File: src/rtl/hp_bar_pkg.sv
// Shared types, colours and helpers for the health-bar overlay stage.
package hp_bar_pkg;

    localparam logic [11:0] COL_BORDER = 12'h000;
    localparam logic [11:0] COL_EMPTY  = 12'h333;
    localparam logic [11:0] COL_HIGH   = 12'h0F0;
    localparam logic [11:0] COL_MID    = 12'hFF0;
    localparam logic [11:0] COL_LOW    = 12'hF00;
    localparam logic [11:0] COL_FLASH  = 12'hFFF;

    localparam logic [6:0] HP_MID = 7'd50;
    localparam logic [6:0] HP_LOW = 7'd20;

    typedef enum logic [1:0] {
        NONE = 2'b00,
        P1   = 2'b01,
        P2   = 2'b10,
        DRAW = 2'b11
    } winner_t;

    typedef struct packed {
        logic [10:0] hcount;
        logic [10:0] vcount;
        logic        hsync;
        logic        vsync;
        logic        hblnk;
        logic        vblnk;
        logic [11:0] rgb;
    } vga_pix_t;

    typedef struct packed {
        logic in_region;
        logic border;
        logic fill;
    } bar_flags_t;

    function automatic logic [6:0] clamp_hp(input logic [6:0] hp, input logic [6:0] cap);
        return (hp > cap) ? cap : hp;
    endfunction

    function automatic logic [11:0] fill_colour(input logic [6:0] disp, input logic flash);
        if (flash)                return COL_FLASH;
        else if (disp > HP_MID)   return COL_HIGH;
        else if (disp > HP_LOW)   return COL_MID;
        else                      return COL_LOW;
    endfunction

endpackage

File: src/rtl/vga_if.sv
// VGA timing and colour bundle passed between pipeline stages.
interface vga_if;
    logic [10:0] hcount;
    logic [10:0] vcount;
    logic        hsync;
    logic        vsync;
    logic        hblnk;
    logic        vblnk;
    logic [11:0] rgb;

    modport in  (input  hcount, vcount, hsync, vsync, hblnk, vblnk, rgb);
    modport out (output hcount, vcount, hsync, vsync, hblnk, vblnk, rgb);
endinterface

File: src/rtl/hp_bar_tracker.sv
// Per-player displayed-hp animation and hit-flash counter.
module hp_bar_tracker
    import hp_bar_pkg::*;
#(
    parameter int HP_MAX       = 100,
    parameter int FLASH_FRAMES = 32
) (
    input  logic       clk60MHz,
    input  logic       rst,
    input  logic       tick,
    input  logic [6:0] hp,
    output logic [6:0] disp,
    output logic       flash_phase
);

    localparam int             FW         = $clog2(FLASH_FRAMES + 1);
    localparam logic [6:0]     HP_CAP     = 7'(HP_MAX);
    localparam logic [FW-1:0]  FLASH_LOAD = FW'(FLASH_FRAMES);
    localparam logic [FW-1:0]  FLASH_ONE  = FW'(1);

    logic [6:0]    h;
    logic [6:0]    disp_d, disp_q;
    logic [6:0]    prev_h_d, prev_h_q;
    logic [FW-1:0] flash_d, flash_q;

    // NOTE: every always_comb output gets a default first so no path leaves it unassigned (no latch).
    always_comb begin
        h        = clamp_hp(hp, HP_CAP);
        disp_d   = disp_q;
        flash_d  = flash_q;
        prev_h_d = h;
        if (tick) begin
            if (h < disp_q)
                disp_d = disp_q - 7'd1;
            else if (h > disp_q)
                disp_d = h;
            if (flash_q != '0)
                flash_d = flash_q - FLASH_ONE;
        end
        // A hit outranks the frame decrement so a fresh hit always restarts the full flash.
        if (h < prev_h_q)
            flash_d = FLASH_LOAD;
    end

    // NOTE: sequential state uses non-blocking assignments so all flops sample the same pre-edge values.
    always_ff @(posedge clk60MHz or posedge rst) begin
        if (rst) begin
            disp_q   <= HP_CAP;
            prev_h_q <= HP_CAP;
            flash_q  <= '0;
        end else begin
            disp_q   <= disp_d;
            prev_h_q <= prev_h_d;
            flash_q  <= flash_d;
        end
    end

    assign disp        = disp_q;
    assign flash_phase = flash_q[2];

endmodule

File: src/rtl/draw_hp_bar.sv
// VGA stage overlaying two animated health bars; also latches game-over and winner.
module draw_hp_bar
    import hp_bar_pkg::*;
#(
    parameter int HP_MAX       = 100,
    parameter int BAR_Y        = 20,
    parameter int BAR_H        = 12,
    parameter int BAR1_X       = 40,
    parameter int BAR2_X       = 560,
    parameter int PX_PER_HP    = 2,
    parameter int FLASH_FRAMES = 32
) (
    input  logic       clk60MHz,
    input  logic       rst,
    input  logic [6:0] hp_player1,
    input  logic [6:0] hp_player2,
    vga_if.in          in,
    vga_if.out         out,
    output logic       game_over,
    output logic [1:0] winner
);

    localparam int          BAR_W  = HP_MAX * PX_PER_HP + 2;
    localparam logic [10:0] Y_LO   = 11'(BAR_Y);
    localparam logic [10:0] Y_HI   = 11'(BAR_Y + BAR_H - 1);
    localparam logic [10:0] X1_LO  = 11'(BAR1_X);
    localparam logic [10:0] X1_HI  = 11'(BAR1_X + BAR_W - 1);
    localparam logic [10:0] X1_IN  = 11'(BAR1_X + 1);
    localparam logic [10:0] X2_LO  = 11'(BAR2_X);
    localparam logic [10:0] X2_HI  = 11'(BAR2_X + BAR_W - 1);
    localparam logic [10:0] X2_IN  = 11'(BAR2_X + BAR_W - 2);
    localparam logic [8:0]  PX_LEN = 9'(PX_PER_HP);

    logic [6:0] disp1, disp2;
    logic       phase1, phase2;
    logic       tick;
    logic       vblnk_d, vblnk_q;
    logic       tick_d, tick_q;
    logic       game_over_d, game_over_q;
    winner_t    winner_d, winner_q;

    logic       row_in, row_edge;
    logic [8:0] len1, len2;
    vga_pix_t   s1_pix_d, s1_pix_q, s2_pix_d, s2_pix_q;
    bar_flags_t bar1_d, bar1_q, bar2_d, bar2_q;

    assign tick = in.vblnk & ~vblnk_q;

    hp_bar_tracker #(.HP_MAX(HP_MAX), .FLASH_FRAMES(FLASH_FRAMES)) u_track1 (
        .clk60MHz    (clk60MHz),
        .rst         (rst),
        .tick        (tick),
        .hp          (hp_player1),
        .disp        (disp1),
        .flash_phase (phase1)
    );

    hp_bar_tracker #(.HP_MAX(HP_MAX), .FLASH_FRAMES(FLASH_FRAMES)) u_track2 (
        .clk60MHz    (clk60MHz),
        .rst         (rst),
        .tick        (tick),
        .hp          (hp_player2),
        .disp        (disp2),
        .flash_phase (phase2)
    );

    // Game over looks one cycle after the tick, when disp already holds this frame's value.
    always_comb begin
        vblnk_d     = in.vblnk;
        tick_d      = tick;
        game_over_d = game_over_q;
        winner_d    = winner_q;
        if (tick_q && !game_over_q) begin
            if (disp1 == 7'd0 && disp2 == 7'd0) begin
                game_over_d = 1'b1;
                winner_d    = DRAW;
            end else if (disp1 == 7'd0) begin
                game_over_d = 1'b1;
                winner_d    = P2;
            end else if (disp2 == 7'd0) begin
                game_over_d = 1'b1;
                winner_d    = P1;
            end
        end
    end

    always_comb begin
        s1_pix_d = '{hcount: in.hcount, vcount: in.vcount, hsync: in.hsync, vsync: in.vsync,
                     hblnk: in.hblnk, vblnk: in.vblnk, rgb: in.rgb};
        row_in   = (in.vcount >= Y_LO) && (in.vcount <= Y_HI);
        row_edge = (in.vcount == Y_LO) || (in.vcount == Y_HI);
        len1     = 9'(disp1) * PX_LEN;
        len2     = 9'(disp2) * PX_LEN;

        bar1_d.in_region = row_in && (in.hcount >= X1_LO) && (in.hcount <= X1_HI);
        bar1_d.border    = bar1_d.in_region && (row_edge || in.hcount == X1_LO || in.hcount == X1_HI);
        bar1_d.fill      = bar1_d.in_region && !bar1_d.border && ((in.hcount - X1_IN) < {2'b00, len1});

        // Bar 2 drains towards its right edge, so measure from the right inner column.
        bar2_d.in_region = row_in && (in.hcount >= X2_LO) && (in.hcount <= X2_HI);
        bar2_d.border    = bar2_d.in_region && (row_edge || in.hcount == X2_LO || in.hcount == X2_HI);
        bar2_d.fill      = bar2_d.in_region && !bar2_d.border && ((X2_IN - in.hcount) < {2'b00, len2});
    end

    always_comb begin
        s2_pix_d = s1_pix_q;
        if (!(s1_pix_q.hblnk || s1_pix_q.vblnk)) begin
            if (bar1_q.in_region)
                s2_pix_d.rgb = bar1_q.border ? COL_BORDER
                             : bar1_q.fill   ? fill_colour(disp1, phase1) : COL_EMPTY;
            else if (bar2_q.in_region)
                s2_pix_d.rgb = bar2_q.border ? COL_BORDER
                             : bar2_q.fill   ? fill_colour(disp2, phase2) : COL_EMPTY;
        end
    end

    always_ff @(posedge clk60MHz or posedge rst) begin
        if (rst) begin
            vblnk_q     <= 1'b0;
            tick_q      <= 1'b0;
            game_over_q <= 1'b0;
            winner_q    <= NONE;
            s1_pix_q    <= '0;
            s2_pix_q    <= '0;
            bar1_q      <= '0;
            bar2_q      <= '0;
        end else begin
            vblnk_q     <= vblnk_d;
            tick_q      <= tick_d;
            game_over_q <= game_over_d;
            winner_q    <= winner_d;
            s1_pix_q    <= s1_pix_d;
            s2_pix_q    <= s2_pix_d;
            bar1_q      <= bar1_d;
            bar2_q      <= bar2_d;
        end
    end

    assign out.hcount = s2_pix_q.hcount;
    assign out.vcount = s2_pix_q.vcount;
    assign out.hsync  = s2_pix_q.hsync;
    assign out.vsync  = s2_pix_q.vsync;
    assign out.hblnk  = s2_pix_q.hblnk;
    assign out.vblnk  = s2_pix_q.vblnk;
    assign out.rgb    = s2_pix_q.rgb;
    assign game_over  = game_over_q;
    assign winner     = winner_q;

endmodule

File: src/flat_wrapper.sv
// flat-port wrapper written by rule: the top's interface ports become plain ports
module draw_hp_bar_flat import hp_bar_pkg::*;
#(
    parameter int HP_MAX       = 100,
    parameter int BAR_Y        = 20,
    parameter int BAR_H        = 12,
    parameter int BAR1_X       = 40,
    parameter int BAR2_X       = 560,
    parameter int PX_PER_HP    = 2,
    parameter int FLASH_FRAMES = 32
)
  (clk60MHz, rst, hp_player1, hp_player2, game_over, winner, in_hcount, in_vcount, in_hsync, in_vsync, in_hblnk, in_vblnk, in_rgb, out_hcount, out_vcount, out_hsync, out_vsync, out_hblnk, out_vblnk, out_rgb);
  vga_if in_i ();
  vga_if out_i ();
  input  logic clk60MHz;
  input  logic rst;
  input  logic [6:0] hp_player1;
  input  logic [6:0] hp_player2;
  output logic game_over;
  output logic [1:0] winner;
  input wire logic [$bits(in_i.hcount)-1:0] in_hcount;
  input wire logic [$bits(in_i.vcount)-1:0] in_vcount;
  input wire logic [$bits(in_i.hsync)-1:0] in_hsync;
  input wire logic [$bits(in_i.vsync)-1:0] in_vsync;
  input wire logic [$bits(in_i.hblnk)-1:0] in_hblnk;
  input wire logic [$bits(in_i.vblnk)-1:0] in_vblnk;
  input wire logic [$bits(in_i.rgb)-1:0] in_rgb;
  output wire logic [$bits(out_i.hcount)-1:0] out_hcount;
  output wire logic [$bits(out_i.vcount)-1:0] out_vcount;
  output wire logic [$bits(out_i.hsync)-1:0] out_hsync;
  output wire logic [$bits(out_i.vsync)-1:0] out_vsync;
  output wire logic [$bits(out_i.hblnk)-1:0] out_hblnk;
  output wire logic [$bits(out_i.vblnk)-1:0] out_vblnk;
  output wire logic [$bits(out_i.rgb)-1:0] out_rgb;
  assign in_i.hcount = in_hcount;
  assign in_i.vcount = in_vcount;
  assign in_i.hsync = in_hsync;
  assign in_i.vsync = in_vsync;
  assign in_i.hblnk = in_hblnk;
  assign in_i.vblnk = in_vblnk;
  assign in_i.rgb = in_rgb;
  assign out_hcount = out_i.hcount;
  assign out_vcount = out_i.vcount;
  assign out_hsync = out_i.hsync;
  assign out_vsync = out_i.vsync;
  assign out_hblnk = out_i.hblnk;
  assign out_vblnk = out_i.vblnk;
  assign out_rgb = out_i.rgb;
  draw_hp_bar #(.HP_MAX(HP_MAX), .BAR_Y(BAR_Y), .BAR_H(BAR_H), .BAR1_X(BAR1_X), .BAR2_X(BAR2_X), .PX_PER_HP(PX_PER_HP), .FLASH_FRAMES(FLASH_FRAMES)) u_core (.clk60MHz(clk60MHz), .rst(rst), .hp_player1(hp_player1), .hp_player2(hp_player2), .in(in_i), .out(out_i), .game_over(game_over), .winner(winner));
endmodule
File: config.mk
export PLATFORM = asap7
export DESIGN_NAME = draw_hp_bar_flat
export DESIGN_NICKNAME = d
export VERILOG_FILES = /design/src/rtl/hp_bar_pkg.sv /design/src/rtl/vga_if.sv /design/src/rtl/hp_bar_tracker.sv /design/src/rtl/draw_hp_bar.sv /design/src/flat_wrapper.sv
export SDC_FILE = /design/constraint.sdc
export NUM_CORES = 1
export LEC_CHECK = 0
export BUFFER_PORTS_ARGS = -buffer_cell BUFx4_ASAP7_75t_R
export CAP_MARGIN = 10
export CORE_ASPECT_RATIO = 0.5
export CORE_MARGIN = 1
export CORE_UTILIZATION = 55
export CORNER = BC
export DETAILED_ROUTE_END_ITERATION = 6
export PLACE_DENSITY = 0.78
export SYNTH_ARGS = -nofsm -noshare
export SYNTH_HDL_FRONTEND = slang
export SYNTH_SLANG_ARGS = --single-unit
File: constraint.sdc
# times in ps, capacitances in fF
create_clock -name clk60MHz -period 470 [get_ports clk60MHz]
set_clock_uncertainty 10 [all_clocks]
set_input_delay 94 -clock clk60MHz [delete_from_list [all_inputs] [get_ports clk60MHz]]
set_output_delay 94 -clock clk60MHz [all_outputs]
set_load 3 [all_outputs]
==> results of run 1 <==
==> metrics by stage <==
| stage | cell area (um2) | setup slack [ps] |
|---|---|---|
| 4_1_cts | 113 | 200 |
| 5_1_grt | 113 | 193 |
| 3_5_place_dp | 107 | 144 |
| 6_report | 113 | 198 |
| 2_1_floorplan | 98.5 | 25.3 |
| 3_3_place_gp | 107 | 147 |
==> critical path, cell delays in order, from the launching register on <==
cell and delay, ps:
DFFASRHQNx1 69, XOR2x2 33, OA211x2 27, OA21x2 14, OA211x2 34, OR2x2 29
OR3x1 22, OA211x2 26
==> cell usage in the layout, fill, tap and decap left out, drive strengths merged, types with 5 or more instances in the layout <==
cell | Yosys | layout
XNOR2 | 10 | 10
OR2 | 13 | 13
AO221 | 5 | 5
AND3 | 19 | 19
CKINVDC | 0 | 5
AO22 | 12 | 12
AND4 | 6 | 6
AOI21 | 23 | 23
TIEHI | 1 | 126
NAND2 | 27 | 27
OA22 | 6 | 6
NOR2 | 19 | 19
INV | 99 | 108
OR3 | 17 | 17
BUF | 38 | 114
XOR2 | 6 | 6
OAI21 | 16 | 16
AO21 | 41 | 41
OA21 | 40 | 40
DFFASRHQN | 126 | 126
AND5 | 8 | 8
AND2 | 28 | 28
AO32 | 5 | 5
OA211 | 28 | 28
==> power by group through the flow <==
stage                     logic, mW  clock network [mW]  registers [mW]
after floorplan               0.392                   0           0.420
after CTS                     0.380               0.438           0.463
after global placement        0.374                   0           0.468
after detailed placement      0.378                   0           0.469
after global routing          0.398               0.451           0.468
final                         0.380               0.434           0.464
==> sequential cells by signal, summed over array words and instances (netlist names), 3 cells and up <==
name                      count
u_core.u_track1.prev_h_q      7
u_core.out.hcount            11
u_core.out.vcount            11
u_core.s1_pix_q              37
u_core.u_track2.disp          7
u_core.u_track1.flash_q       6
u_core.u_track2.flash_q       6
u_core.bar1_q                 3
u_core.bar2_q                 3
u_core.out.rgb               12
u_core.u_track1.disp          7
u_core.u_track2.prev_h_q      7
==> cell type report <==
cell class	count	area [um2]	area share
multi-input combinational	348	37.2	0.330
clock buffer	18	3.54	0.0315
sequential	126	47.8	0.424
tie	126	5.51	0.0489
tap	66	1.92	0.0171
timing repair buffer	96	9.83	0.0873
inverter	99	4.36	0.0387
clock inverter	14	2.49	0.0221
==> path summary, 6_finish.rpt <==
kind                                    startpoint                           to  slack [ps]  cells after the start
max                        u_core.u_track1.disp[6]      u_core.u_track1.disp[0]         198                      7
min                            u_core.s1_pix_q[36]         u_core.out.hcount[9]          17                      1
max reg2reg                u_core.u_track1.disp[6]      u_core.u_track1.disp[0]         198                      7
min reg2reg                    u_core.s1_pix_q[36]         u_core.out.hcount[9]          17                      1
max in group asynchronous                      rst  u_core.u_track1.prev_h_q[2]         273                      2
min in group asynchronous                      rst            u_core.out.rgb[9]          46                      2
==> routing by layer <==
| metal | share of wire | vias up |
|---|---|---|
| M7 | 0 | - |
| M3 | 0.48 | 368 |
| M1 | - | 2336 |
| M4 | 0.12 | 60 |
| M6 | 0 | 0 |
| M5 | 0.034 | 0 |
| M2 | 0.37 | 3383 |
==> cells by family after synthesis <==
kind of cell,after synthesis,synth area share
AO/OA/AOI/OAI,186,0.225
XOR/XNOR,16,0.0276
adder cells (fa/ha/maj),3,0.00423
buffers and inverters,137,0.0859
flip-flops,126,0.514
other,1,0.000470
AND/OR/NAND/NOR,143,0.143
==> results_dict.tcl, run 1 <==
set metrics [dict create \
    holdCritPathClass "flop to flop" \
    m2_usage 0.224 \
    required_ps 515 \
    p_per_area_nw_per_um2 11300 \
    cts_resized 0 \
    numCtsBuffers 17 \
    port_buffers 94 \
    n_fill_cell 838 \
    die_height_um 11.2 \
    switching_share 0.360 \
    max_cap_viol_count 0 \
    power_mw 1.28 \
    drc_errors 0 \
    cts_tree "built" \
    p_int_mw 0.818 \
    path_max_fanout 10 \
    gp_congestion 0.565 \
    start_util 0.568 \
    postCtsSetupBuffers 0 \
    ys_top_cells_by_count "126 x DFFASRHQNx1, 99 x INVx1, 41 x AO21x1, 40 x OA21x2" \
    hold_viol 0 \
    clock-sinks 126 \
    synth_area_leaders "DFFASRHQNx1 51%, INVx1 4.7%, OA21x2 4.4%" \
    synth_most_common_cell "DFFASRHQNx1" \
    grt_usage 0.0920 \
    grt_pass1_wl_mm 2.69 \
    ios 95 \
    cts_buffer_depth 2 \
    top_usage_layer "M2" \
    ctsHtreeMaxLevel 4 \
    avgRoutedWirePerCell_um 1.83 \
    wirelength_m2_um 608 \
    leakagePower_nw 53.8 \
    critPathKind "flop to flop" \
    root_buffer "BUFx4" \
    post-route-min-period_ps 272 \
    drv_slew 0 \
    worstMarginPinSlew_ps 256 \
    vias_per_cell 6.88 \
    grt_overflow 0 \
    syn2layout_area_growth_pct 21.1 \
    dr.first_iter.drc_count 167 \
    die_w_um 20.4 \
    synth-seq-area-share 0.514 \
    rows 33 \
    ys_types 41 \
    grt_pass1_vias 5701 \
    switchingPower_mw 0.460 \
    status "finished clean" \
    sequentialPowerShare 0.363 \
    path_clk_slew_ps 13 \
    fmax_mhz 3680 \
    fin_tns_setup_ps 0 \
    period_share 0.579 \
    vias 6147 \
    ant_nets 0 \
    ys_seq_elements 126 \
    design.core.area_um2 164 \
    final_cell_count_no_fill 893 \
    setup_viol 0 \
    yosys.area.top_type "DFFASRHQNx1" \
    clock_latency_ps 62 \
    endpoint_kind "flop" \
    routed-wl-m4_um 192 \
    fin_nets 868 \
    m4_usage 0.0313 \
    peakVddDrop_mv 3.63 \
    fin_util 0.688 \
    ys_async_sr_fraction 1.00 \
    p_clk_frac 0.339 \
    use_m3 0.172 \
    avgSynthCellArea_um2 0.152 \
    ys.flop_type "DFFASRHQNx1" \
    dp_hpwl_mm 1.24 \
    drt_wl_total_mm 1.64 \
    synth_top_area_frac 0.514 \
    netlist_instances 612 \
    m3WireLength_um 777 \
    p_comb_frac 0.298 \
    drive_gt1_frac 0.328 \
    crit_path_start_kind "flop" \
    num_antenna_cells 0 \
    cts_hold_buf 0 \
    max_slew_margin 0.199 \
    synth_area_um2 93.0 \
    dr.pass1.iters 4 \
    die_area_um2 228 \
    grt_max_degree 76 \
    dp_cells 861 \
    whs_ps 17.5 \
    crit_arrival_ps 317 \
    rsz0062_at_grt "no" \
    synth_warnings 1 \
]
(Power assumes the default switching activity.)
==> run 2, diff against run 1 <==
- clock period: 470 -> 280 ps (I/O delays scaled with it)
==> results_dict.tcl, run 2 (synthesis results as in run 1) <==
set metrics [dict create \
    status "finished clean" \
    design.core.area_um2 164 \
    cpMostUsedCell "OA211x2" \
    num_antenna_cells 0 \
    max_cap_viol_count 0 \
    p_clk_frac 0.332 \
    ant_nets 0 \
    vias 6585 \
    slowest_stage "DFFASRHQNx1" \
    p_comb_frac 0.328 \
    wirelength_m2_um 631 \
    crit-reg2reg-launch "u_core.u_track2.disp[6]" \
    vias_per_cell 6.76 \
    ios 95 \
    drv_slew 0 \
    cp_top_family "compound AO/OA/AOI/OAI gates" \
    max_slew_margin 0.577 \
    crit_arrival_ps 305 \
    r2r_cells 7 \
    fin_area_um2 119 \
    cts_tree "built" \
    clock-sinks 126 \
    root_buffer "BUFx4" \
    path_buf_inv 0 \
    worstMarginPinSlew_ps 135 \
    critPathKind "flop to flop" \
    fin_tns_setup_ps 0 \
    switchingPower_mw 0.782 \
    crit_chain "XOR2x2 > OA211x2 > OA21x2 > OA211x2 > OR2x2 > OR3x1 > OA211x2" \
    min_from "hp_player1[0]" \
    die_w_um 20.4 \
    numCtsBuffers 17 \
    m3WireLength_um 825 \
    hold_viol 0 \
    dr.first_iter.drc_count 131 \
    postCtsSetupBuffers 0 \
    drt_wl_total_mm 1.69 \
    slowest_delay_ps 62 \
    period_share 0.924 \
    required_ps 326 \
    n_fill_cell 789 \
    switching_share 0.357 \
    holdCritPathClass "primary input to flop" \
    fin_util 0.726 \
    path_clk_slew_ps 13 \
    peakVddDrop_mv 7.53 \
    grt_overflow 0 \
    port_buffers 94 \
    rows 33 \
    crit_path_start_kind "flop" \
    layout_setup_ws_ps 21.3 \
    endpoint_kind "flop" \
    power_mw 2.19 \
    cts_buffer_depth 2 \
    sequentialPowerShare 0.340 \
    ctsHtreeMaxLevel 4 \
    drc_errors 0 \
    post-route-min-period_ps 259 \
    rrSetupSlack_ps 21 \
    grt_pass1_wl_mm 2.80 \
    dr.pass1.iters 4 \
    path_max_fanout 8 \
    p_per_area_nw_per_um2 18400 \
    gp_congestion 0.553 \
    die_area_um2 228 \
    min_to "u_core.u_track1.prev_h_q[0]" \
    final_cell_mix "126 x DFFASRHQNx1, 126 x TIEHIx1, 98 x INVx1" \
    p_int_mw 1.41 \
    timing.rr.end "u_core.u_track2.disp[0]" \
    start_util 0.568 \
    rsz0062_at_grt "no" \
    die_height_um 11.2 \
    largest_reg_flops 37 \
    drive_gt1_frac 0.389 \
    clock_latency_ps 63 \
    largest_register "u_core.s1_pix_q" \
    avgRoutedWirePerCell_um 1.74 \
    dp_hpwl_mm 1.25 \
    hold-path-cell-count 2 \
    grt_usage 0.0948 \
    grt_pass1_vias 6089 \
    post-place-ws_ps 6.77 \
    grt_max_degree 67 \
    fmax_mhz 3870 \
    routed-wl-m4_um 185 \
    syn2layout_area_growth_pct 27.8 \
    dpl-instance-area_um2 108 \
    fin_nets 949 \
    setup_viol 0 \
    leakagePower_nw 58.0 \
]
## run 2: power groups by stage
| stage | sequential (mW) | combinational (mW) | clock [mW] |
|---|---|---|---|
| after floorplan | 0.701 | 0.657 | 0 |
| after global placement | 0.754 | 0.687 | 0 |
| after detailed placement | 0.755 | 0.694 | 0 |
| after CTS | 0.745 | 0.715 | 0.733 |
| after global routing | 0.752 | 0.749 | 0.755 |
| final | 0.746 | 0.718 | 0.727 |
## run 2: cell type report
cell class,count,area (um2),area share
multi-input cells,348,37.2,0.313
repair buffers,177,16.0,0.135
inverters,99,4.36,0.0367
well taps,66,1.92,0.0162
tie cells,126,5.51,0.0464
clock inverters,14,2.51,0.0211
clock buffers,18,3.54,0.0298
flip-flops and latches,126,47.8,0.402
## run 2: metal layers
layer / up-vias / global-route usage / share of wire
M1: 2498 / - / -
M2: 3634 / 0.224 / 0.37
M3: 391 / 0.186 / 0.49
M4: 62 / 0.0315 / 0.11
M5: 0 / 0.0251 / 0.030
M6: 0 / 0 / 0
M7: - / 0 / 0
## run 2: timing repair
item / 4_1_cts / 5_1_grt
hold buffers: 64 / 2
endpoints found under the hold margin: 49 / 2
resized for setup: 0 / 0
## run 2: stage by stage
stage                     hold slack [ps]  instances
after floorplan                      20.8        737
after global placement               20.9        876
after detailed placement             21.1        876
after CTS                           0.331        972
after global routing                0.489        974
final                                1.57        974
## run 2: how the worst max path moves through the flow
stage                                  startpoint                 endpoint  cells after the start
after floorplan                      in_hcount[0]         u_core.bar2_q[0]                      9
after global placement              hp_player2[6]  u_core.u_track2.disp[0]                      8
after detailed placement            hp_player2[6]  u_core.u_track2.disp[0]                      8
after CTS                 u_core.u_track2.disp[6]  u_core.u_track2.disp[0]                      7
after global routing      u_core.u_track2.disp[6]  u_core.u_track2.disp[0]                      7
final                     u_core.u_track2.disp[6]  u_core.u_track2.disp[0]                      7
==> run 3, diff against run 2 <==
- CTS_BUF_LIST: not set -> BUFx2_ASAP7_75t_R
==> results_dict.tcl, run 3 (synthesis results as in run 1) <==
set metrics [dict create \
    port_buffers 94 \
    vias_per_cell 6.72 \
    grt_usage 0.0942 \
    grt_max_degree 67 \
    fin_util 0.718 \
    path_clk_slew_ps 31 \
    rsz0062_at_grt "no" \
    gp_congestion 0.553 \
    postCtsSetupBuffers 0 \
    worstMarginPinSlew_ps 115 \
    m4_usage 0.0275 \
    wirelength_m2_um 646 \
    p_clk_frac 0.231 \
    die_w_um 20.4 \
    routed-wl-m4_um 175 \
    cts_tree "built" \
    endpoint_kind "flop" \
    avgRoutedWirePerCell_um 1.72 \
    switchingPower_mw 0.759 \
    design.core.area_um2 164 \
    start_util 0.568 \
    period_share 0.930 \
    ios 95 \
    status "finished clean" \
    clock_latency_ps 60 \
    top_usage_layer "M2" \
    p_comb_frac 0.379 \
    post-route-min-period_ps 260 \
    largest_reg_flops 37 \
    required_ps 326 \
    rrSetupSlack_ps 20 \
    ant_nets 0 \
    clock-sinks 126 \
    die_height_um 11.2 \
    syn2layout_area_growth_pct 26.4 \
    rows 33 \
    dp_hpwl_mm 1.25 \
    max_cap_viol_count 0 \
    sequentialPowerShare 0.390 \
    vias 6637 \
    largest_register "u_core.s1_pix_q" \
    numCtsBuffers 17 \
    fin_tns_setup_ps 0 \
    max_slew_margin 0.641 \
    p_per_area_nw_per_um2 16200 \
    drv_slew 0 \
    switching_share 0.399 \
    m3WireLength_um 826 \
    drt_wl_total_mm 1.70 \
    holdCritPathClass "primary input to flop" \
    num_antenna_cells 0 \
    fin_nets 962 \
    drive_gt1_frac 0.397 \
    cts_buffer_depth 2 \
    critPathKind "flop to flop" \
    drc_errors 0 \
    dr.first_iter.drc_count 132 \
    n_fill_cell 799 \
    fmax_mhz 3840 \
    ctsHtreeMaxLevel 4 \
    grt_pass1_vias 6079 \
    final_cell_mix "126 x DFFASRHQNx1, 126 x TIEHIx1, 98 x INVx1" \
    crit_arrival_ps 307 \
    grt_overflow 0 \
    root_buffer "BUFx2" \
    die_area_um2 228 \
    leakagePower_nw 55.9 \
    m2_usage 0.226 \
    hold_viol 0 \
    use_m3 0.186 \
    peakVddDrop_mv 4.88 \
    crit_path_start_kind "flop" \
    dr.pass1.iters 3 \
    p_int_mw 1.14 \
    path_max_fanout 8 \
    grt_pass1_wl_mm 2.80 \
    setup_viol 0 \
]
run 3: changes by cell type in the layout (fill, tap and decap cells not counted):
cell    delta
BUFx10    -16
INVx2      +1
BUFx4      -1
BUFx8      -1
BUFx2     +30
run 3: worst max-delay path: stages, from the launching register on:
cell and delay, ps:
DFFASRHQNx1 67, XOR2x2 30, OA211x2 26, OA21x2 14
OA211x2 33, OR2x2 28, OR3x1 22, OA211x2 25
run 3: area by class of cell:
| type | count | area [um2] | share of cell area |
|---|---|---|---|
| clock buffer | 17 | 1.24 | 0.0105 |
| clock inverter | 15 | 2.57 | 0.0218 |
| inverter | 99 | 4.36 | 0.0371 |
| multi-input combinational | 348 | 37.2 | 0.317 |
| sequential | 126 | 47.8 | 0.406 |
| tap | 66 | 1.92 | 0.0164 |
| tie | 126 | 5.51 | 0.0469 |
| timing repair buffer | 190 | 17.0 | 0.144 |
run 3: repair_timing:
action	in CTS	in global routing
resized for setup	0	0
hold buffers	69	10
hold endpoints to repair	51	10
run 3: metal layers:
| metal | part of all wire | up-vias |
|---|---|---|
| M7 | 0 | - |
| M4 | 0.10 | 58 |
| M5 | 0.028 | 0 |
| M6 | 0 | 0 |
| M3 | 0.49 | 370 |
| M2 | 0.38 | 3685 |
| M1 | - | 2524 |
run 3: final timing paths:
kind	from	endpoint	cells past startpoint
worst min register to register	u_core.s1_pix_q[19]	u_core.out.vcount[3]	1
worst max-delay path	u_core.u_track2.disp[6]	u_core.u_track2.disp[0]	7
worst min-delay path	in_hcount[2]	u_core.s1_pix_q[29]	2
min in group asynchronous	rst	u_core.out.rgb[7]	4
max in group asynchronous	rst	u_core.u_track1.prev_h_q[5]	5
worst max register to register	u_core.u_track2.disp[6]	u_core.u_track2.disp[0]	7
run 3: per-stage QoR:
step | cells | area (um2) | hold WS (ps) | power (mW) | worst slack (ps)
6_report | 987 | 118 | 3.60 | 1.90 | 19.5
5_1_grt | 987 | 118 | 0.0407 | 1.96 | 16.7
4_1_cts | 977 | 117 | 0.461 | 1.90 | 22.4
3_5_place_dp | 876 | 108 | 21.1 | 1.45 | 6.77
3_3_place_gp | 876 | 108 | 20.9 | 1.44 | 9.15
2_1_floorplan | 737 | 98.5 | 20.8 | 1.36 | 2.85
run 3: power by group through the flow:
stage	sequential [mW]	clock, mW	combinational, mW
6_report	0.741	0.439	0.722
3_5_place_dp	0.755	0	0.694
5_1_grt	0.747	0.462	0.753
4_1_cts	0.739	0.444	0.716
3_3_place_gp	0.754	0	0.687
2_1_floorplan	0.701	0	0.657
